Note: the PDK is modified. The flow below ran on ASAP7 with modified .lib files, in which the cells' delays, pin capacitances and power were randomly rescaled. The results are therefore not those of the original ASAP7. The other PDK files (.lef, .gds, wire RC) are unchanged.

==> src/rtl/obi_mem_arbiter.sv <==
// Purpose: N-to-1 OBI arbiter, round-robin grant, in-order response routing via an ID FIFO.
// Latency: grant and response are combinational from mem_gnt_i / mem_rvalid_i (0 added cycles).
// Backpressure: address phase held on the selected master until memory grants; a full ID FIFO blocks mem_req_o.
module obi_mem_arbiter #(
    parameter int NUM_REQ         = 2,
    parameter int ADDR_WIDTH      = 32,
    parameter int DATA_WIDTH      = 32,
    parameter int MAX_OUTSTANDING = 4
) (
    input  logic                                  clk_i,
    input  logic                                  rst_ni,
    input  logic [NUM_REQ-1:0]                    req_i,
    output logic [NUM_REQ-1:0]                    gnt_o,
    input  logic [NUM_REQ-1:0]                    we_i,
    input  logic [NUM_REQ*(DATA_WIDTH/8)-1:0]     be_i,
    input  logic [NUM_REQ*ADDR_WIDTH-1:0]         addr_i,
    input  logic [NUM_REQ*DATA_WIDTH-1:0]         wdata_i,
    output logic [DATA_WIDTH-1:0]                 rdata_o,
    output logic [NUM_REQ-1:0]                    rvalid_o,
    output logic                                  mem_req_o,
    input  logic                                  mem_gnt_i,
    output logic                                  mem_we_o,
    output logic [DATA_WIDTH/8-1:0]               mem_be_o,
    output logic [ADDR_WIDTH-1:0]                 mem_addr_o,
    output logic [DATA_WIDTH-1:0]                 mem_wdata_o,
    input  logic [DATA_WIDTH-1:0]                 mem_rdata_i,
    input  logic                                  mem_rvalid_i,
    output logic [$clog2(MAX_OUTSTANDING+1)-1:0]  outstanding_o,
    output logic                                  err_o
);

    localparam int BE_W  = DATA_WIDTH / 8;
    localparam int ID_W  = $clog2(NUM_REQ);
    localparam int PTR_W = (MAX_OUTSTANDING > 1) ? $clog2(MAX_OUTSTANDING) : 1;
    localparam int CNT_W = $clog2(MAX_OUTSTANDING + 1);

    typedef enum logic {ARB, HOLD} state_e;

    state_e            state_q;
    logic [ID_W-1:0]   rr_ptr_q, rr_ptr_d;
    logic [ID_W-1:0]   held_id_q;
    logic [ID_W-1:0]   fifo_q [MAX_OUTSTANDING];
    logic [PTR_W-1:0]  head_q, head_d, tail_q, tail_d;
    logic [CNT_W-1:0]  count_q, count_d;
    logic              err_q, err_d;

    logic [ID_W-1:0]   arb_sel, cand, sel, head_id;
    logic              arb_found, full, empty, push, pop;

    // Round-robin search starting at rr_ptr_q; first requester found wins.
    always_comb begin
        arb_sel   = '0;
        arb_found = 1'b0;
        cand      = '0;
        for (int i = 0; i < NUM_REQ; i++) begin
            cand = ID_W'((int'(rr_ptr_q) + i) % NUM_REQ);
            if (!arb_found && req_i[cand]) begin
                arb_found = 1'b1;
                arb_sel   = cand;
            end
        end
    end

    assign full    = (count_q == CNT_W'(MAX_OUTSTANDING));
    assign empty   = (count_q == '0);
    assign sel     = (state_q == HOLD) ? held_id_q : arb_sel;
    assign head_id = fifo_q[head_q];

    // Address phase: locked to held_id while waiting for grant; full never bypassed by a same-cycle pop.
    always_comb begin
        if (state_q == HOLD) mem_req_o = req_i[held_id_q] && !full;
        else                 mem_req_o = (|req_i) && !full;
        push = mem_req_o && mem_gnt_i;
        gnt_o = '0;
        if (push) gnt_o[sel] = 1'b1;
        mem_addr_o  = '0;
        mem_wdata_o = '0;
        mem_be_o    = '0;
        mem_we_o    = 1'b0;
        if (mem_req_o) begin
            mem_addr_o  = addr_i[int'(sel)*ADDR_WIDTH +: ADDR_WIDTH];
            mem_wdata_o = wdata_i[int'(sel)*DATA_WIDTH +: DATA_WIDTH];
            mem_be_o    = be_i[int'(sel)*BE_W +: BE_W];
            mem_we_o    = we_i[sel];
        end
    end

    // Response routing: FIFO head names the master; a response with nothing outstanding is dropped.
    always_comb begin
        pop      = mem_rvalid_i && !empty;
        rvalid_o = '0;
        if (pop) rvalid_o[head_id] = 1'b1;
        rdata_o  = mem_rdata_i;
    end

    // Next-state for round-robin pointer, FIFO pointers, occupancy and sticky error.
    always_comb begin
        rr_ptr_d = rr_ptr_q;
        head_d   = head_q;
        tail_d   = tail_q;
        count_d  = count_q;
        err_d    = err_q || (mem_rvalid_i && empty);
        if (push) begin
            rr_ptr_d = ID_W'((int'(sel) + 1) % NUM_REQ);
            tail_d   = (tail_q == PTR_W'(MAX_OUTSTANDING - 1)) ? '0 : tail_q + 1'b1;
        end
        if (pop) head_d = (head_q == PTR_W'(MAX_OUTSTANDING - 1)) ? '0 : head_q + 1'b1;
        if (push && !pop)      count_d = count_q + 1'b1;
        else if (pop && !push) count_d = count_q - 1'b1;
    end

    // Arbitration FSM plus state registers; a dropped request in HOLD releases the lock without a grant.
    always_ff @(posedge clk_i) begin
        if (!rst_ni) begin
            state_q   <= ARB;
            held_id_q <= '0;
            rr_ptr_q  <= '0;
            head_q    <= '0;
            tail_q    <= '0;
            count_q   <= '0;
            err_q     <= 1'b0;
        end else begin
            case (state_q)
                ARB: begin
                    if (mem_req_o && !mem_gnt_i) begin
                        held_id_q <= arb_sel;
                        state_q   <= HOLD;
                    end
                end
                HOLD: begin
                    if (push || !req_i[held_id_q]) state_q <= ARB;
                end
                default: state_q <= ARB;
            endcase
            rr_ptr_q <= rr_ptr_d;
            head_q   <= head_d;
            tail_q   <= tail_d;
            count_q  <= count_d;
            err_q    <= err_d;
        end
    end

    // ID storage needs no reset; occupancy decides which entries are live.
    always_ff @(posedge clk_i) begin
        if (push) fifo_q[tail_q] <= sel;
    end

    assign outstanding_o = count_q;
    assign err_o         = err_q;

endmodule

==> config.mk <==
export PLATFORM = asap7
export DESIGN_NAME = obi_mem_arbiter
export DESIGN_NICKNAME = d
export VERILOG_FILES = /design/src/rtl/obi_mem_arbiter.sv
export SDC_FILE = /design/constraint.sdc
export NUM_CORES = 1
export LEC_CHECK = 0
export ABC_AREA = 1
export BUFFER_PORTS_ARGS = -buffer_cell BUFx2_ASAP7_75t_R
export CORE_ASPECT_RATIO = 1.1
export CORE_MARGIN = 1
export CORE_UTILIZATION = 35
export CORNER = TC
export CTS_CLUSTER_SIZE = 20
export DETAILED_ROUTE_END_ITERATION = 12
export GPL_TIMING_DRIVEN = 0
export PLACE_DENSITY = 0.72
export REMOVE_ABC_BUFFERS = 1
export SLEW_MARGIN = 20
export SYNTH_ARGS = -nofsm -noshare
export SYNTH_HDL_FRONTEND = slang
export SYNTH_SLANG_ARGS = --single-unit
export TC_NLDM_LIB_FILES = /design/modified/asap7sc7p5t_AO_RVT_TT_nldm_211120.lib /design/modified/asap7sc7p5t_INVBUF_RVT_TT_nldm_220122.lib /design/modified/asap7sc7p5t_OA_RVT_TT_nldm_211120.lib /design/modified/asap7sc7p5t_SIMPLE_RVT_TT_nldm_211120.lib /design/modified/asap7sc7p5t_SEQ_RVT_TT_nldm_220123.lib
==> constraint.sdc <==
# times in ps, capacitances in fF
create_clock -name clk_i -period 570 [get_ports clk_i]
set_input_delay 57 -clock clk_i [delete_from_list [all_inputs] [get_ports clk_i]]
set_output_delay 57 -clock clk_i [all_outputs]
set_load 0.5 [all_outputs]
==> asap7_excerpts/config.mk <==
# Some lines of asap7/config.mk
# A value set with ?= is a default, which the design's own settings replace.
export DONT_USE_CELLS          = *x1p*_ASAP7* *xp*_ASAP7*
export DONT_USE_CELLS          += SDF* ICG*
export IO_PLACER_H             ?= M4
export IO_PLACER_V             ?= M5
export PLACE_DENSITY ?= 0.60
export MIN_ROUTING_LAYER       ?= M2
export MIN_CLK_ROUTING_LAYER   ?= M4
export MAX_ROUTING_LAYER       ?= M7
==> asap7_excerpts/tech.lef <==
# Some lines of asap7/lef/asap7_tech_1x_201209.lef
LAYER M2
  TYPE ROUTING ;
  DIRECTION HORIZONTAL ;
  WIDTH 0.018 ;
  PITCH 0.045 0.036 ;
END M2
LAYER M3
  TYPE ROUTING ;
  DIRECTION VERTICAL ;
  PITCH 0.036 ;
  WIDTH 0.018 ;
END M3
LAYER M4
  TYPE ROUTING ;
  DIRECTION HORIZONTAL ;
  PITCH 0.048 ;
  WIDTH 0.024 ;
END M4
LAYER M5
  TYPE ROUTING ;
  DIRECTION VERTICAL ;
  PITCH 0.048 ;
  WIDTH 0.024 ;
END M5
LAYER M6
  TYPE ROUTING ;
  DIRECTION HORIZONTAL ;
  PITCH 0.064 ;
  WIDTH 0.032 ;
END M6
LAYER M7
  TYPE ROUTING ;
  DIRECTION VERTICAL ;
  PITCH 0.064 ;
  WIDTH 0.032 ;
  TYPE ROUTING ;
  DIRECTION VERTICAL ;
END M7
# Some lines of asap7/lef/asap7sc7p5t_28_R_1x_220121a.lef
SITE asap7sc7p5t
  CLASS CORE ;
  SIZE 0.054 BY 0.270 ;
END asap7sc7p5t
==> asap7_excerpts/setRC.tcl <==
# Some lines of asap7/setRC.tcl
# Resistance in kohm and capacitance in fF, per um of wire. Final timing uses extracted values instead.
set_layer_rc -layer M2 -resistance 4.62311E-02 -capacitance 1.84542E-01
set_layer_rc -layer M3 -resistance 3.63251E-02 -capacitance 1.53955E-01
set_layer_rc -layer M4 -resistance 2.03083E-02 -capacitance 1.89434E-01
set_layer_rc -layer M5 -resistance 1.93005E-02 -capacitance 1.71593E-01
set_layer_rc -layer M6 -resistance 1.18619E-02 -capacitance 1.76146E-01
set_layer_rc -layer M7 -resistance 1.25311E-02 -capacitance 1.47030E-01
set_wire_rc -signal -resistance 3.23151E-02 -capacitance 1.73323E-01
set_wire_rc -clock -resistance 5.13971E-02 -capacitance 1.44549E-01
==> asap7_excerpts/modified/cells.lib <==
/* Modified .lib (not the original ASAP7 values) */
/* Excerpt of the modified library that the flow read. It holds, for a selection of cell families,
   the type with the most instances after synthesis of run 1. Some cells of the worst setup path
   after synthesis of run 1 are included. Delay tables are given for some arcs of that path, cut to
   the rows and columns near its slews and loads. Where several tables fit an arc's edges, the
   slowest sets its delay; tables that set no delay on this path are left out. The other tables are
   samples, cut to their first index points. Units and nominal conditions, the same in each file,
   are given once. Other cells, attributes and tables are omitted. */
/* /design/modified/asap7sc7p5t_AO_RVT_TT_nldm_211120.lib (modified) */
library (asap7sc7p5t_AO_RVT_TT_nldm_211120) {
  delay_model : table_lookup;
  capacitive_load_unit (1,ff);
  leakage_power_unit : "1pW";
  time_unit : "1ps";
  voltage_unit : "1V";
  nom_voltage : 0.7;
  lu_table_template (delay_template_7x7_x1) {
    variable_1 : input_net_transition;
    variable_2 : total_output_net_capacitance;
  }
  cell (AOI21x1_ASAP7_75t_R) {
    area : 0.11664;
    leakage_power () {
      value : 144.733;
    }
    pin (Y) {
      direction : output;
      function : "(!A1 * !B) + (!A2 * !B)";
      timing () {
        related_pin : "A1";
        timing_sense : negative_unate;
        timing_type : combinational;
        cell_rise (delay_template_7x7_x1) {
          index_1 ("5, 10, 20");
          index_2 ("0.36, 0.72, 1.44");
          values ( \
            "15.6256, 18.5478, 24.1627", \
            "18.0107, 20.9051, 26.5536", \
            "21.5694, 25.0538, 31.3308" \
          );
        }
      }
    }
    pin (A1) {
      direction : input;
      capacitance : 1.2349;
    }
    pin (A2) {
      direction : input;
      capacitance : 1.06925;
    }
    pin (B) {
      direction : input;
      capacitance : 1.25915;
    }
  }
}
/* /design/modified/asap7sc7p5t_INVBUF_RVT_TT_nldm_220122.lib (modified) */
library (asap7sc7p5t_INVBUF_RVT_TT_nldm_211120) {
  lu_table_template (delay_template_7x7_x1) {
    variable_1 : input_net_transition;
    variable_2 : total_output_net_capacitance;
  }
  power_lut_template (power_template_7x7_x1) {
    variable_1 : input_transition_time;
    variable_2 : total_output_net_capacitance;
  }
  cell (BUFx2_ASAP7_75t_R) {
    area : 0.0729;
    leakage_power () {
      value : 188.268;
    }
    pin (Y) {
      direction : output;
      function : "A";
      internal_power () {
        related_pin : "A";
        rise_power (power_template_7x7_x1) {
          index_1 ("5, 10");
          index_2 ("1.44, 2.88, 5.76");
          values ( \
            "0.255476, 0.267693, 0.278725", \
            "0.250118, 0.26132, 0.273814" \
          );
        }
      }
    }
    pin (A) {
      direction : input;
      capacitance : 0.448794;
    }
  }
  cell (BUFx3_ASAP7_75t_R) {
    area : 0.08748;
    pin (Y) {
      direction : output;
      function : "A";
      timing () {
        related_pin : "A";
        timing_sense : positive_unate;
        timing_type : combinational;
        cell_fall (delay_template_7x7_x1) {
          index_1 ("20, 40, 80");
          index_2 ("5.76, 11.52, 23.04");
          values ( \
            "44.197, 54.4722, 74.5156", \
            "54.3803, 64.9622, 84.8166", \
            "68.5611, 79.505, 99.5542" \
          );
        }
      }
    }
    pin (A) {
      direction : input;
      capacitance : 0.528856;
    }
  }
  cell (INVx1_ASAP7_75t_R) {
    area : 0.04374;
    leakage_power () {
      value : 49.624;
    }
    pin (Y) {
      direction : output;
      function : "!A";
      timing () {
        related_pin : "A";
        timing_sense : negative_unate;
        timing_type : combinational;
        cell_rise (delay_template_7x7_x1) {
          index_1 ("20, 40, 80");
          index_2 ("0.72, 1.44");
          values ( \
            "17.5057, 23.0556", \
            "23.6917, 31.2549", \
            "31.8365, 42.4662" \
          );
        }
      }
    }
    pin (A) {
      direction : input;
      capacitance : 0.551736;
    }
  }
}
/* /design/modified/asap7sc7p5t_OA_RVT_TT_nldm_211120.lib (modified) */
library (asap7sc7p5t_OA_RVT_TT_nldm_211120) {
  lu_table_template (delay_template_7x7_x1) {
    variable_1 : input_net_transition;
    variable_2 : total_output_net_capacitance;
  }
  cell (OAI21x1_ASAP7_75t_R) {
    area : 0.11664;
    leakage_power () {
      value : 250.752;
    }
    pin (Y) {
      direction : output;
      function : "(!A1 * !A2) + (!B)";
      timing () {
        related_pin : "B";
        timing_sense : negative_unate;
        timing_type : combinational;
        when : "(!A1 * A2)";
        cell_fall (delay_template_7x7_x1) {
          index_1 ("20, 40");
          index_2 ("0.72, 1.44, 2.88");
          values ( \
            "20.2413, 24.4603, 31.578", \
            "26.045, 31.6929, 40.8519" \
          );
        }
      }
    }
    pin (A1) {
      direction : input;
      capacitance : 0.845424;
    }
    pin (A2) {
      direction : input;
      capacitance : 0.723898;
    }
    pin (B) {
      direction : input;
      capacitance : 0.950524;
    }
  }
}
/* /design/modified/asap7sc7p5t_SIMPLE_RVT_TT_nldm_211120.lib (modified) */
library (asap7sc7p5t_SIMPLE_RVT_TT_nldm_211120) {
  lu_table_template (delay_template_7x7_x1) {
    variable_1 : input_net_transition;
    variable_2 : total_output_net_capacitance;
  }
  power_lut_template (power_template_7x7_x1) {
    variable_1 : input_transition_time;
    variable_2 : total_output_net_capacitance;
  }
  cell (AND3x1_ASAP7_75t_R) {
    area : 0.08748;
    leakage_power () {
      value : 139.049;
    }
    pin (Y) {
      direction : output;
      function : "(A * B * C)";
      timing () {
        related_pin : "A";
        timing_sense : positive_unate;
        timing_type : combinational;
        cell_rise (delay_template_7x7_x1) {
          index_1 ("5, 10, 20");
          index_2 ("0.72, 1.44, 2.88");
          values ( \
            "36.7974, 43.1518, 54.0191", \
            "38.9743, 45.4082, 56.1506", \
            "43.7894, 50.0383, 60.8866" \
          );
        }
      }
    }
    pin (A) {
      direction : input;
      capacitance : 0.595653;
    }
    pin (B) {
      direction : input;
      capacitance : 0.558545;
    }
    pin (C) {
      direction : input;
      capacitance : 0.557813;
    }
  }
  cell (FAx1_ASAP7_75t_R) {
    area : 0.20412;
    leakage_power () {
      value : 176.117;
    }
    pin (CON) {
      direction : output;
      function : "(!A * !B) + (!A * !CI) + (!B * !CI)";
      timing () {
        related_pin : "CI";
        timing_sense : negative_unate;
        timing_type : combinational;
        when : "(A * !B)";
        cell_fall (delay_template_7x7_x1) {
          index_1 ("40, 80");
          index_2 ("1.44, 2.88");
          values ( \
            "32.35, 41.5985", \
            "42.2358, 54.5584" \
          );
        }
      }
    }
    pin (SN) {
      direction : output;
      function : "(A * B * !CI) + (A * !B * CI) + (!A * B * CI) + (!A * !B * !CI)";
    }
    pin (A) {
      direction : input;
      capacitance : 1.75388;
    }
    pin (B) {
      direction : input;
      capacitance : 1.91684;
    }
    pin (CI) {
      direction : input;
      capacitance : 1.43468;
    }
  }
  cell (NAND2x1_ASAP7_75t_R) {
    area : 0.08748;
    leakage_power () {
      value : 139.59;
    }
    pin (Y) {
      direction : output;
      function : "(!A) + (!B)";
      timing () {
        related_pin : "A";
        timing_sense : negative_unate;
        timing_type : combinational;
        cell_rise (delay_template_7x7_x1) {
          index_1 ("20, 40, 80, 160");
          index_2 ("0.72, 1.44, 2.88");
          values ( \
            "22.996, 27.3816, 35.8986", \
            "31.144, 36.9676, 46.932", \
            "42.6192, 50.8773, 64.1701", \
            "59.0325, 70.3031, 88.4306" \
          );
        }
      }
    }
    pin (A) {
      direction : input;
      capacitance : 0.841656;
    }
    pin (B) {
      direction : input;
      capacitance : 0.841781;
    }
  }
  cell (NOR2x1_ASAP7_75t_R) {
    area : 0.08748;
    leakage_power () {
      value : 87.8072;
    }
    pin (Y) {
      direction : output;
      function : "(!A * !B)";
      timing () {
        related_pin : "B";
        timing_sense : negative_unate;
        timing_type : combinational;
        cell_rise (delay_template_7x7_x1) {
          index_1 ("20, 40");
          index_2 ("0.72, 1.44");
          values ( \
            "12.2779, 15.8252", \
            "15.6756, 20.4139" \
          );
        }
      }
      internal_power () {
        related_pin : "B";
        rise_power (power_template_7x7_x1) {
          index_1 ("5, 10, 20");
          index_2 ("0.72, 1.44");
          values ( \
            "0.207554, 0.211621", \
            "0.200973, 0.207232", \
            "0.196455, 0.199791" \
          );
        }
      }
    }
    pin (A) {
      direction : input;
      capacitance : 0.89121;
    }
    pin (B) {
      direction : input;
      capacitance : 0.90529;
    }
  }
  cell (OR4x1_ASAP7_75t_R) {
    area : 0.10206;
    leakage_power () {
      value : 84.3856;
    }
    pin (Y) {
      direction : output;
      function : "(A) + (B) + (C) + (D)";
      timing () {
        related_pin : "A";
        timing_sense : positive_unate;
        timing_type : combinational;
        cell_rise (delay_template_7x7_x1) {
          index_1 ("5, 10, 20");
          index_2 ("0.72, 1.44");
          values ( \
            "13.7664, 16.8934", \
            "15.4952, 18.6075", \
            "18.4684, 21.5825" \
          );
        }
      }
    }
    pin (A) {
      direction : input;
      capacitance : 0.488864;
    }
    pin (B) {
      direction : input;
      capacitance : 0.452521;
    }
    pin (C) {
      direction : input;
      capacitance : 0.449177;
    }
    pin (D) {
      direction : input;
      capacitance : 0.46513;
    }
  }
}
/* /design/modified/asap7sc7p5t_SEQ_RVT_TT_nldm_220123.lib (modified) */
library (asap7sc7p5t_SEQ_RVT_TT_nldm_220123) {
  lu_table_template (delay_template_7x7) {
    variable_1 : input_net_transition;
    variable_2 : total_output_net_capacitance;
  }
  power_lut_template (passive_power_template_7x1) {
    variable_1 : input_transition_time;
  }
  cell (DFFHQNx1_ASAP7_75t_R) {
    area : 0.2916;
    leakage_power () {
      value : 250.413;
    }
    pin (QN) {
      direction : output;
      function : "IQN";
      timing () {
        related_pin : "CLK";
        timing_sense : non_unate;
        timing_type : rising_edge;
        cell_fall (delay_template_7x7) {
          index_1 ("5, 10, 20");
          index_2 ("1.44, 2.88, 5.76, 11.52");
          values ( \
            "88.6009, 103.154, 124.9, 161.005", \
            "91.6414, 106.195, 127.942, 164.039", \
            "97.3689, 111.92, 133.672, 169.781" \
          );
        }
      }
    }
    pin (CLK) {
      direction : input;
      capacitance : 0.356052;
      internal_power () {
        when : "(!D * !QN)";
        fall_power (passive_power_template_7x1) {
          index_1 ("5, 10, 20");
          values ( \
            "0.728773, 0.724414, 0.716923" \
          );
        }
      }
    }
    pin (D) {
      direction : input;
      capacitance : 0.419117;
    }
    ff (IQN,IQNN) {
      clocked_on : "CLK";
      next_state : "!D";
    }
  }
}
(results with the modified .lib)
### Cells and area after synthesis of run 1, for the excerpt's cell types

Cells by type
* NOR2x1: number 177, total area 15.484 um2
* BUFx2: number 50, total area 3.645 um2
* INVx1: number 24, total area 1.050 um2
* DFFHQNx1: number 17, total area 4.957 um2
* NAND2x1: number 6, total area 0.525 um2
* OAI21x1: number 5, total area 0.583 um2
* AOI21x1: number 3, total area 0.350 um2
* BUFx3: number 3, total area 0.262 um2
* AND3x1: number 2, total area 0.175 um2
* FAx1: number 1, total area 0.204 um2
* OR4x1: number 1, total area 0.102 um2
* types not in the excerpt (8): number 102, total area 16.417 um2
* total: number 391, total area 43.755 um2

### Slew, load and delay along the worst setup path after synthesis of run 1

No wires, ideal clock.

* path kind: reg2reg
* clock arrival at the launching flip-flop: 0.0 ps

Arc by arc
* DFFHQNx1: pins CLK -> QN, edge in and out rise -> fall, input slew 0.0 ps, fanout 5, load 4.61 fF, cell delay 113.2 ps, output arrival 113.2 ps
* NAND2x1: pins A -> Y, edge in and out fall -> rise, input slew 80.3 ps, fanout 2, load 1.63 fF, cell delay 52.7 ps, output arrival 165.9 ps
* NOR2x1: pins B -> Y, edge in and out rise -> fall, input slew 55.4 ps, fanout 3, load 2.12 fF, cell delay 25.6 ps, output arrival 191.4 ps
* INVx1: pins A -> Y, edge in and out fall -> rise, input slew 33.1 ps, fanout 1, load 0.95 fF, cell delay 23.8 ps, output arrival 215.2 ps
* OAI21x1: pins B -> Y, edge in and out rise -> fall, input slew 26.6 ps, fanout 2, load 1.43 fF, cell delay 26.8 ps, output arrival 242.0 ps
* BUFx3: pins A -> Y, edge in and out fall -> fall, input slew 30.0 ps, fanout 10, load 6.73 fF, cell delay 51.0 ps, output arrival 293.0 ps
* NOR3x1: pins A -> Y, edge in and out fall -> rise, input slew 31.6 ps, fanout 4, load 4.68 fF, cell delay 32.8 ps, output arrival 325.9 ps
* FAx1: pins CI -> CON, edge in and out rise -> fall, input slew 50.6 ps, fanout 2, load 1.70 fF, cell delay 36.8 ps, output arrival 362.7 ps
* NAND2x1: pins A -> Y, edge in and out fall -> rise, input slew 52.3 ps, fanout 1, load 1.05 fF, cell delay 37.7 ps, output arrival 400.3 ps
* NOR3x1: pins C -> Y, edge in and out rise -> fall, input slew 44.3 ps, fanout 2, load 2.07 fF, cell delay 29.5 ps, output arrival 429.8 ps
* NOR2x1: pins B -> Y, edge in and out fall -> rise, input slew 30.8 ps, fanout 1, load 0.91 fF, cell delay 15.2 ps, output arrival 445.0 ps
* NOR2x1: pins B -> Y, edge in and out rise -> fall, input slew 18.3 ps, fanout 1, load 1.17 fF, cell delay 13.1 ps, output arrival 458.2 ps
* NOR3x1: pins A -> Y, edge in and out fall -> rise, input slew 26.6 ps, fanout 1, load 0.42 fF, cell delay 12.4 ps, output arrival 470.5 ps

* data arrival time: 470.5 ps
* data required time: 532.3 ps
* slack: 61.8 ps

(results with the modified .lib)
==> results of run 1 <==
[cells in the mapped netlist, types with 2 or more instances]
| library cell | number |
|---|---|
| AOI21x1 | 3 |
| DFFHQNx1 | 17 |
| NAND2x1 | 6 |
| INVx1 | 24 |
| NOR3x1 | 87 |
| OA21x2 | 2 |
| BUFx3 | 3 |
| OAI21x1 | 5 |
| AND3x1 | 2 |
| NOR2x1 | 177 |
| INVx2 | 2 |
| BUFx2 | 50 |
| OA211x2 | 2 |
| BUFx12f | 6 |
[cell type report]
type                            instances  share of cell area
Tap cell                               86              0.0363
Multi-Input combinational cell        288               0.468
Timing Repair inverter                  1             0.00211
Inverter                               26              0.0205
Timing Repair Buffer                  293               0.396
Clock buffer                            4             0.00549
Sequential cell                        17              0.0718
[per-layer routing]
metal | up-vias | track usage
M1 | 1666 | -
M2 | 1994 | 0.156
M3 | 354 | 0.179
M4 | 162 | 0.0840
M5 | 40 | 0.0414
M6 | 6 | 0.0274
M7 | - | 0
[worst max-delay path by stage]
stage          depth (start not counted)  slack [ps]              startpoint              end
2_1_floorplan                          7        -916   rr_ptr_q$_SDFFE_PN0P_    mem_addr_o[0]
3_3_place_gp                           8       -1312   rr_ptr_q$_SDFFE_PN0P_   mem_addr_o[23]
3_5_place_dp                          14         -91   rr_ptr_q$_SDFFE_PN0P_    mem_addr_o[8]
4_1_cts                               12         -25  held_id_q$_SDFFE_PN0P_  mem_wdata_o[31]
5_1_grt                               11          -8  held_id_q$_SDFFE_PN0P_   mem_addr_o[23]
6_report                              11           8  held_id_q$_SDFFE_PN0P_   mem_addr_o[23]
[timing repair]
action / CTS / global route
resized for setup: 61 / 38
hold buffers: 0 / 0
endpoints found under the hold margin: 0 / 0
setup endpoints to repair: 71 / 60
setup buffers: 30 / 18
pin swaps: 16 / 15
cloned: 6 / 0
[power breakdown]
part | internal, mW | total (mW) | leakage [nW] | switching [mW]
logic | 0.409 | 0.650 | 68.6 | 0.241
clock network | 0.0164 | 0.0254 | 0.588 | 0.00901
registers | 0.0746 | 0.0834 | 4.19 | 0.00885
total | 0.500 | 0.759 | 73.3 | 0.258
[kinds of logic after synthesis]
logic type	Yosys count
simple gates	275
buf+inv	86
flops	17
compound gates	12
fa+ha+maj	1
[stage by stage]
step / hold WS (ps) / TNS [ps] / instances
floorplan: 56.0 / -70539 / 331
global placement: 103 / -99012 / 638
detailed placement: 103 / -2372 / 669
CTS: 11.5 / -474 / 703
global route: 12.3 / -74.2 / 715
finish: 14.0 / 0 / 715
[worst max-delay path, stage by stage (launching register included)]
cell and delay, ps:
DFFHQNx1 108, BUFx3 45, INVx3 13, NOR2x1 14
NOR3x1 16, OAI21x1 37, BUFx6f 45, BUFx6f 33
BUFx12f 29, BUFx12f 31, NOR3x2 17, BUFx6f 32
==> flow_summary.yaml, run 1 <==
worst_setup_path:
  r2r_start: "outstanding_o[1]$_SDFFE_PN0P_"
  rr_worst_depth: 12
  worstSetupPathType: "reg -> out"
  start_kind: "flop"
  critPathRequiredTime_ps: 513
  r2r_end: "outstanding_o[2]$_SDFFE_PN0P_"
  arrival_ps: 505
  r2r_slack_ps: 52
  end_kind: "primary output"
  critPathMaxFanout: 6
timing:
  slew_headroom: 0.590
  finalMaxSlewViolations: 0
  clock_skew_ps: 3.68
  hold_viol: 0
  worst_slack_ps: 7.63
  fmax_mhz: 1780
  period_share: 0.987
  tightest_slew_ps: 131
  period_minus_slack_ps: 562
  rsz0062_at_grt: "true"
  finalSetupViolations: 0
cells_and_area:
  area_growth_syn_to_layout_pct: 57.9
  regArea_um2: 4.96
  mostFrequentLayoutCell: "BUFx2"
  layout-drive-gt1-share: 0.498
  fillers: 580
  num-nets-final: 807
  final_cell_mix: "BUFx2, NOR2x1, NOR3x1"
  diodes: 0
  final_core_util: 0.562
  final_area_um2: 69.1
  multi_input_area_um2: 32.3
synth:
  syn_inst: 391
  synth_area_leaders: "NOR2x1, NOR3x1, DFFHQNx1"
  synth_comb_area_leader: "simple AND/OR/NAND/NOR gates"
  seq_area_frac_synth: 0.113
  ys_warn_count: 1
  ys_types: 19
  synthArstFlopShare: 0
  synth_ff_type: "DFFHQNx1"
  synthSimpleGateAreaFrac: 0.695
  synth-xor-area-share: 0
  synth.avg_cell_area_um2: 0.112
  netlist_area_um2: 43.8
  synth_top_cell_by_area: "NOR2x1"
  ys_ff_latch: 17
  synth-compound-area-share: 0.0313
  yosys.area.top_type_share: 0.354
  synthAdderAreaFrac: 0.00467
route:
  routed-via-count: 4222
  wl_m3_um: 608
  drt-m2-wl_um: 396
  routed_via_density: 5.90
  drc: 0
  route.m4.wl_um: 258
  drt_wl_total_mm: 1.43
  drt_pass1_iterations: 3
  wire_per_inst_um: 2.00
  drtAntennaViolNets: 0
  drt_iter0_drc: 45
cts:
  cts_tree: "done"
  cts.sinks: 17
  cts_buffer_depth: 2
  clk_latency_ps: 80
  cts_root_buf: "BUFx4"
  path_clk_slew_ps: 29
  h-tree-depth: 1
  cts_made_buffers: 3
place:
  gp_congestion: 0.566
  place_ws_ps: -91.4
  dpl_cell_area_um2: 61.0
  io_buffers: 221
  hpwl_mm: 1.15
global_route:
  overflow: 0
  grt_pass1_wl_mm: 2.16
  grt_max_degree: 18
  grt_pass1_vias: 4507
  grt_usage: 0.0963
power:
  cellPowerDensity_mw_per_mm2: 11000
  power_uw: 759
  p_leak_nw: 73.3
  peakVddDrop_mv: 5.18
hold_path:
  hold_path.class: "in -> reg"
  holdPathEnd: "tail_q[1]$_SDFFE_PN0P_"
  hold_depth: 3
  worstHoldStart: "rst_ni"
floorplan:
  die_h_um: 13.7
  start_util: 0.356
  fp.dieW_um: 12.7
  pin_count: 286
  die_area_um2: 174
  placementRows: 43
  core_area_um2: 123
status:
  outcome: "completed"
run:
  max-cap-violations: 0
Note: power is estimated with default switching activity, not from simulation.
==> run 2: changes to the inputs <==
--- a/config.mk
+++ b/config.mk
@@ -13,8 +13,7 @@
 export CORNER = TC
 export CTS_CLUSTER_SIZE = 20
 export DETAILED_ROUTE_END_ITERATION = 12
-export GPL_TIMING_DRIVEN = 0
-export PLACE_DENSITY = 0.72
+export PLACE_DENSITY = 0.73
 export REMOVE_ABC_BUFFERS = 1
 export SLEW_MARGIN = 20
 export SYNTH_ARGS = -nofsm -noshare
(results with the modified .lib)
==> run 2 against run 1 <==
  * Critical path depth fell by 1
  * Register-to-register slack better by 82 ps
  * Total power down 26%
  * Sequential power shrank 0.8%
  * Non-clock buffer count down 51
  * Via count fell by 7.9%
  * Setup slack improved by 8.0 ps
  * Wire length is 8.3% lower
  * Critical endpoint is now mem_addr_o[6]
  * Largest cell class unchanged
==> flow_summary.yaml, run 2 (same netlist as run 1, synthesis figures left out) <==
status:
  outcome: "completed"
worst_setup_path:
  start_kind: "flop"
  critPathRequiredTime_ps: 513
  rr_worst_depth: 12
  cp_top_family: "buffers and inverters"
  cpMostUsedCell: "INVx1"
  r2r_slack_ps: 134
  worstSetupPathType: "reg -> out"
  arrival_ps: 497
  critPathMaxFanout: 23
  cp_slowest_cell: "DFFHQNx1"
  worst-path-buf-inv: 6
  end_kind: "primary output"
  slowest_delay_ps: 95
  cp_cell_sequence: "INVx1 > OAI21x1 > INVx1 > AOI21x1 > BUFx6f > INVx5 > BUFx10 > NOR2x1 > NOR3x1 > BUFx2"
  cp.depth: 10
route:
  route.m4.wl_um: 255
  drc: 0
  wl_m3_um: 503
  routed_via_density: 5.87
  drt_wl_total_mm: 1.31
  drt_iter0_drc: 40
  drtAntennaViolNets: 0
  drt-m2-wl_um: 372
  drt_pass1_iterations: 4
  wire_per_inst_um: 1.98
  routed-via-count: 3889
cells_and_area:
  final_cell_mix: "BUFx2, NOR2x1, NOR3x1"
  diodes: 0
  num-nets-final: 755
  mostFrequentLayoutCell: "BUFx2"
  final_cells: 663
  layout-drive-gt1-share: 0.438
  area_growth_syn_to_layout_pct: 37.3
  final_core_util: 0.489
cts:
  cts_root_buf: "BUFx4"
  path_clk_slew_ps: 29
  clk_latency_ps: 81
  h-tree-depth: 1
  cts_buffer_depth: 2
  cts_made_buffers: 3
  cts.sinks: 17
  cts_tree: "done"
floorplan:
  fp.dieW_um: 12.7
  die_h_um: 13.7
  pin_count: 286
  core_area_um2: 123
  start_util: 0.356
  placementRows: 43
  die_area_um2: 174
global_route:
  grt_max_degree: 71
  overflow: 0
  grt_pass1_vias: 4114
  grt_pass1_wl_mm: 2.01
  grt_usage: 0.0891
timing:
  fmax_mhz: 1800
  hold_viol: 0
  tightest_slew_ps: 127
  finalSetupViolations: 0
  worst_slack_ps: 15.7
  clock_skew_ps: 4.23
  finalMaxSlewViolations: 0
  period_share: 0.973
  period_minus_slack_ps: 554
  slew_headroom: 0.603
power:
  power_uw: 559
  p_leak_nw: 52.9
  peakVddDrop_mv: 4.82
  cellPowerDensity_mw_per_mm2: 9300
hold_path:
  hold_depth: 3
  hold_path.class: "in -> reg"
place:
  place_inst: 654
  place_ws_ps: 71.3
  gp_congestion: 0.607
  hpwl_mm: 1.14
  io_buffers: 221
run:
  max-cap-violations: 0
## run 2: cell count changes in the layout (fill, tap and decap cells not counted), moves of 2 or more
cell / delta
BUFx3: -57
BUFx2: +33
BUFx12f: -16
BUFx6f: -14
INVx1: +5
INVx2: -4
NOR3x1: +2
NOR3x2: -2
## run 2: metrics by stage
step / hold WS [ps] / setup TNS [ps] / instance area, um^2
finish: 13.8 / 0 / 60.1
global route: 14.3 / -14.1 / 60.1
CTS: 13.0 / -37.4 / 59.1
detailed placement: 102 / 0 / 58.5
global placement: 102 / 0 / 58.5
floorplan: 56.0 / -70539 / 38.1
## run 2: path summary, 6_finish.rpt
check / start / endpoint
worst max-delay path: rr_ptr_q$_SDFFE_PN0P_ / mem_addr_o[6]
worst min-delay path: rst_ni / tail_q[1]$_SDFFE_PN0P_
worst max register to register: held_id_q$_SDFFE_PN0P_ / outstanding_o[2]$_SDFFE_PN0P_
worst min register to register: fifo_q[0]$_DFFE_PP_ / fifo_q[0]$_DFFE_PP_
## run 2: tightest hold or removal path, stage by stage
cell and delay [ps]:
BUFx2 34, OAI21x1 18, NOR2x1 12
## run 2: routing by layer
| layer | up-vias | part of all wire | global-route usage |
|---|---|---|---|
| M1 | 1563 | - | - |
| M2 | 1788 | 0.28 | 0.146 |
| M3 | 316 | 0.38 | 0.153 |
| M4 | 176 | 0.19 | 0.0854 |
| M5 | 42 | 0.11 | 0.0440 |
| M6 | 4 | 0.031 | 0.0281 |
| M7 | - | 0 | 0 |
## run 2: repair_timing
item / 4_1_cts / 5_1_grt
resized for setup: 6 / 10
endpoints found under the setup margin: 70 / 69
pin swaps: 1 / 1
setup buffers: 0 / 4
hold buffers: 0 / 0
gates cloned: 0 / 1
## run 2: area by class of cell
class | count | area (um^2)
sequential | 17 | 4.96
multi-input combinational | 288 | 32.0
tap | 86 | 2.51
inverter | 26 | 1.21
fill | 634 | 62.8
clock buffer | 4 | 0.379
timing repair buffer | 242 | 19.0
## run 2: where the power goes
part | internal [mW] | leakage, nW | switching (mW)
clock network | 0.0164 | 0.588 | 0.00900
logic | 0.242 | 48.2 | 0.208
registers | 0.0745 | 4.19 | 0.00815
total | 0.333 | 52.9 | 0.225
==> run 3: changes to the inputs <==
--- a/config.mk
+++ b/config.mk
@@ -7,13 +7,15 @@
 export LEC_CHECK = 0
 export ABC_AREA = 1
 export BUFFER_PORTS_ARGS = -buffer_cell BUFx2_ASAP7_75t_R
+export CELL_PAD_IN_SITES_DETAIL_PLACEMENT = 0
+export CELL_PAD_IN_SITES_GLOBAL_PLACEMENT = 1
 export CORE_ASPECT_RATIO = 1.1
 export CORE_MARGIN = 1
-export CORE_UTILIZATION = 35
+export CORE_UTILIZATION = 28
 export CORNER = TC
 export CTS_CLUSTER_SIZE = 20
 export DETAILED_ROUTE_END_ITERATION = 12
-export PLACE_DENSITY = 0.73
+export PLACE_DENSITY = 0.83
 export REMOVE_ABC_BUFFERS = 1
 export SLEW_MARGIN = 20
 export SYNTH_ARGS = -nofsm -noshare
(results with the modified .lib)
==> run 3 against run 2 <==
  * Sequential share of layout area is 0.077 points lower
  * Hold slack lost 4.0 ps
  * Clock power shrank 4%
  * Clock-buffer cell count shrank 1
  * Combinational power about the same
  * Critical path depth did not move
  * Total power increased by 0.33%
  * Sequential power about the same
  * Clock skew is 0.76 ps lower
  * Wire length is 2.8% higher
  * Cell area increased by 0.95%
  * Maximum frequency up 0.66%
==> flow_summary.yaml, run 3 (same netlist as run 1, synthesis figures left out) <==
timing:
  clock_skew_ps: 3.47
  period_share: 0.966
  worst_slack_ps: 19.3
  slew_headroom: 0.594
  fmax_mhz: 1820
  finalMaxSlewViolations: 0
  hold_viol: 0
  finalSetupViolations: 0
  rsz0062_at_grt: "false"
  period_minus_slack_ps: 551
  setup_tns_ps: 0
  tightest_slew_ps: 130
worst_setup_path:
  end_kind: "primary output"
  start_kind: "flop"
  arrival_ps: 494
  cpMostUsedCell: "INVx1"
  cp_slowest_cell: "DFFHQNx1"
  r2r_slack_ps: 132
  cp_cell_sequence: "INVx1 > OAI21x1 > INVx1 > AOI21x1 > BUFx6f > INVx5 > BUFx12f > NOR2x1 > NOR3x1 > BUFx2"
  worst-path-buf-inv: 6
  critPathRequiredTime_ps: 513
  worstSetupPathType: "reg -> out"
  cp_top_family: "buffers and inverters"
  slowest_delay_ps: 94
  rr_worst_depth: 12
  critPathMaxFanout: 31
  cp.depth: 10
global_route:
  grt_pass1_vias: 4081
  grt_usage: 0.0738
  grt_pass1_wl_mm: 1.97
  grt_max_degree: 57
  overflow: 0
power:
  peakVddDrop_mv: 2.84
  cellPowerDensity_mw_per_mm2: 9250
  p_leak_nw: 53.5
  power_uw: 561
route:
  wire_per_inst_um: 1.99
  routed_via_density: 5.75
  drc: 0
  routed-via-count: 3896
  drt_pass1_iterations: 2
  drt_iter0_drc: 16
  drtAntennaViolNets: 0
  drt_wl_total_mm: 1.35
floorplan:
  pin_count: 286
  die_h_um: 15.1
  core_area_um2: 154
  placementRows: 48
  fp.dieW_um: 13.9
  start_util: 0.284
  die_area_um2: 210
cells_and_area:
  final_core_util: 0.394
  layout-drive-gt1-share: 0.443
  final_cell_mix: "BUFx2, NOR2x1, NOR3x1"
  diodes: 0
  final_cells: 678
  area_growth_syn_to_layout_pct: 38.6
  mostFrequentLayoutCell: "BUFx2"
  num-nets-final: 760
cts:
  postCtsHoldBufs: 0
  cts_made_buffers: 3
  clk_latency_ps: 81
  path_clk_slew_ps: 30
  h-tree-depth: 1
  cts_tree: "done"
  cts.sinks: 17
  cts_root_buf: "BUFx4"
  cts_buffer_depth: 2
place:
  place_ws_ps: 53.3
  io_buffers: 221
  place_inst: 661
  gp_congestion: 0.587
  hpwl_mm: 1.16
run:
  max-cap-violations: 0
hold_path:
  hold_path.class: "in -> reg"
  hold_depth: 3
status:
  outcome: "completed"
[run 3: worst paths after layout]
path / from / endpoint
hold / removal: rst_ni / tail_q[1]$_SDFFE_PN0P_
setup reg to reg: held_id_q$_SDFFE_PN0P_ / outstanding_o[2]$_SDFFE_PN0P_
setup / recovery: rr_ptr_q$_SDFFE_PN0P_ / mem_addr_o[0]
hold reg to reg: fifo_q[0]$_DFFE_PP_ / fifo_q[0]$_DFFE_PP_
[run 3: routing by layer]
| metal | wire, um | track usage | vias up |
|---|---|---|---|
| M7 | 0 | 0 | - |
| M6 | 44 | 0.0271 | 4 |
| M5 | 156 | 0.0385 | 44 |
| M4 | 263 | 0.0796 | 159 |
| M3 | 519 | 0.126 | 311 |
| M2 | 363 | 0.110 | 1805 |
| M1 | - | - | 1573 |
[run 3: cell type report]
class	instances	area [um^2]
Fill cell	789	93.3
Multi-Input combinational cell	288	32.0
Clock inverter	1	0.0583
Sequential cell	17	4.96
Timing Repair Buffer	247	19.3
Inverter	26	1.21
Clock buffer	3	0.306
Tap cell	96	2.80
[run 3: worst register-to-register path: cells and delay by family (launching register included)]
| family | cells | stage delay [ps] |
|---|---|---|
| adder cells (fa/ha/maj) | 1 | 46 |
| buffers and inverters | 2 | 66 |
| AO/OA/AOI/OAI | 1 | 42 |
| AND/OR/NAND/NOR | 8 | 163 |
| flip-flops | 1 | 102 |
[run 3: where the power goes]
| group | switching (mW) | internal [mW] | total (mW) |
|---|---|---|---|
| logic | 0.210 | 0.244 | 0.454 |
| clock network | 0.00987 | 0.0145 | 0.0243 |
| registers | 0.00818 | 0.0745 | 0.0827 |
[run 3: repair_timing]
action,4_1_cts,5_1_grt
cloned,0,2
setup buffers,2,9
pin swaps,0,1
setup endpoints to repair,70,66
gates resized for setup,4,9
[run 3: through the flow]
stage	hold slack (ps)	cell area, um^2
6_report	9.81	60.7
5_1_grt	13.8	60.7
4_1_cts	11.3	59.3
3_5_place_dp	104	58.6
3_3_place_gp	103	58.6
2_1_floorplan	56.0	38.1
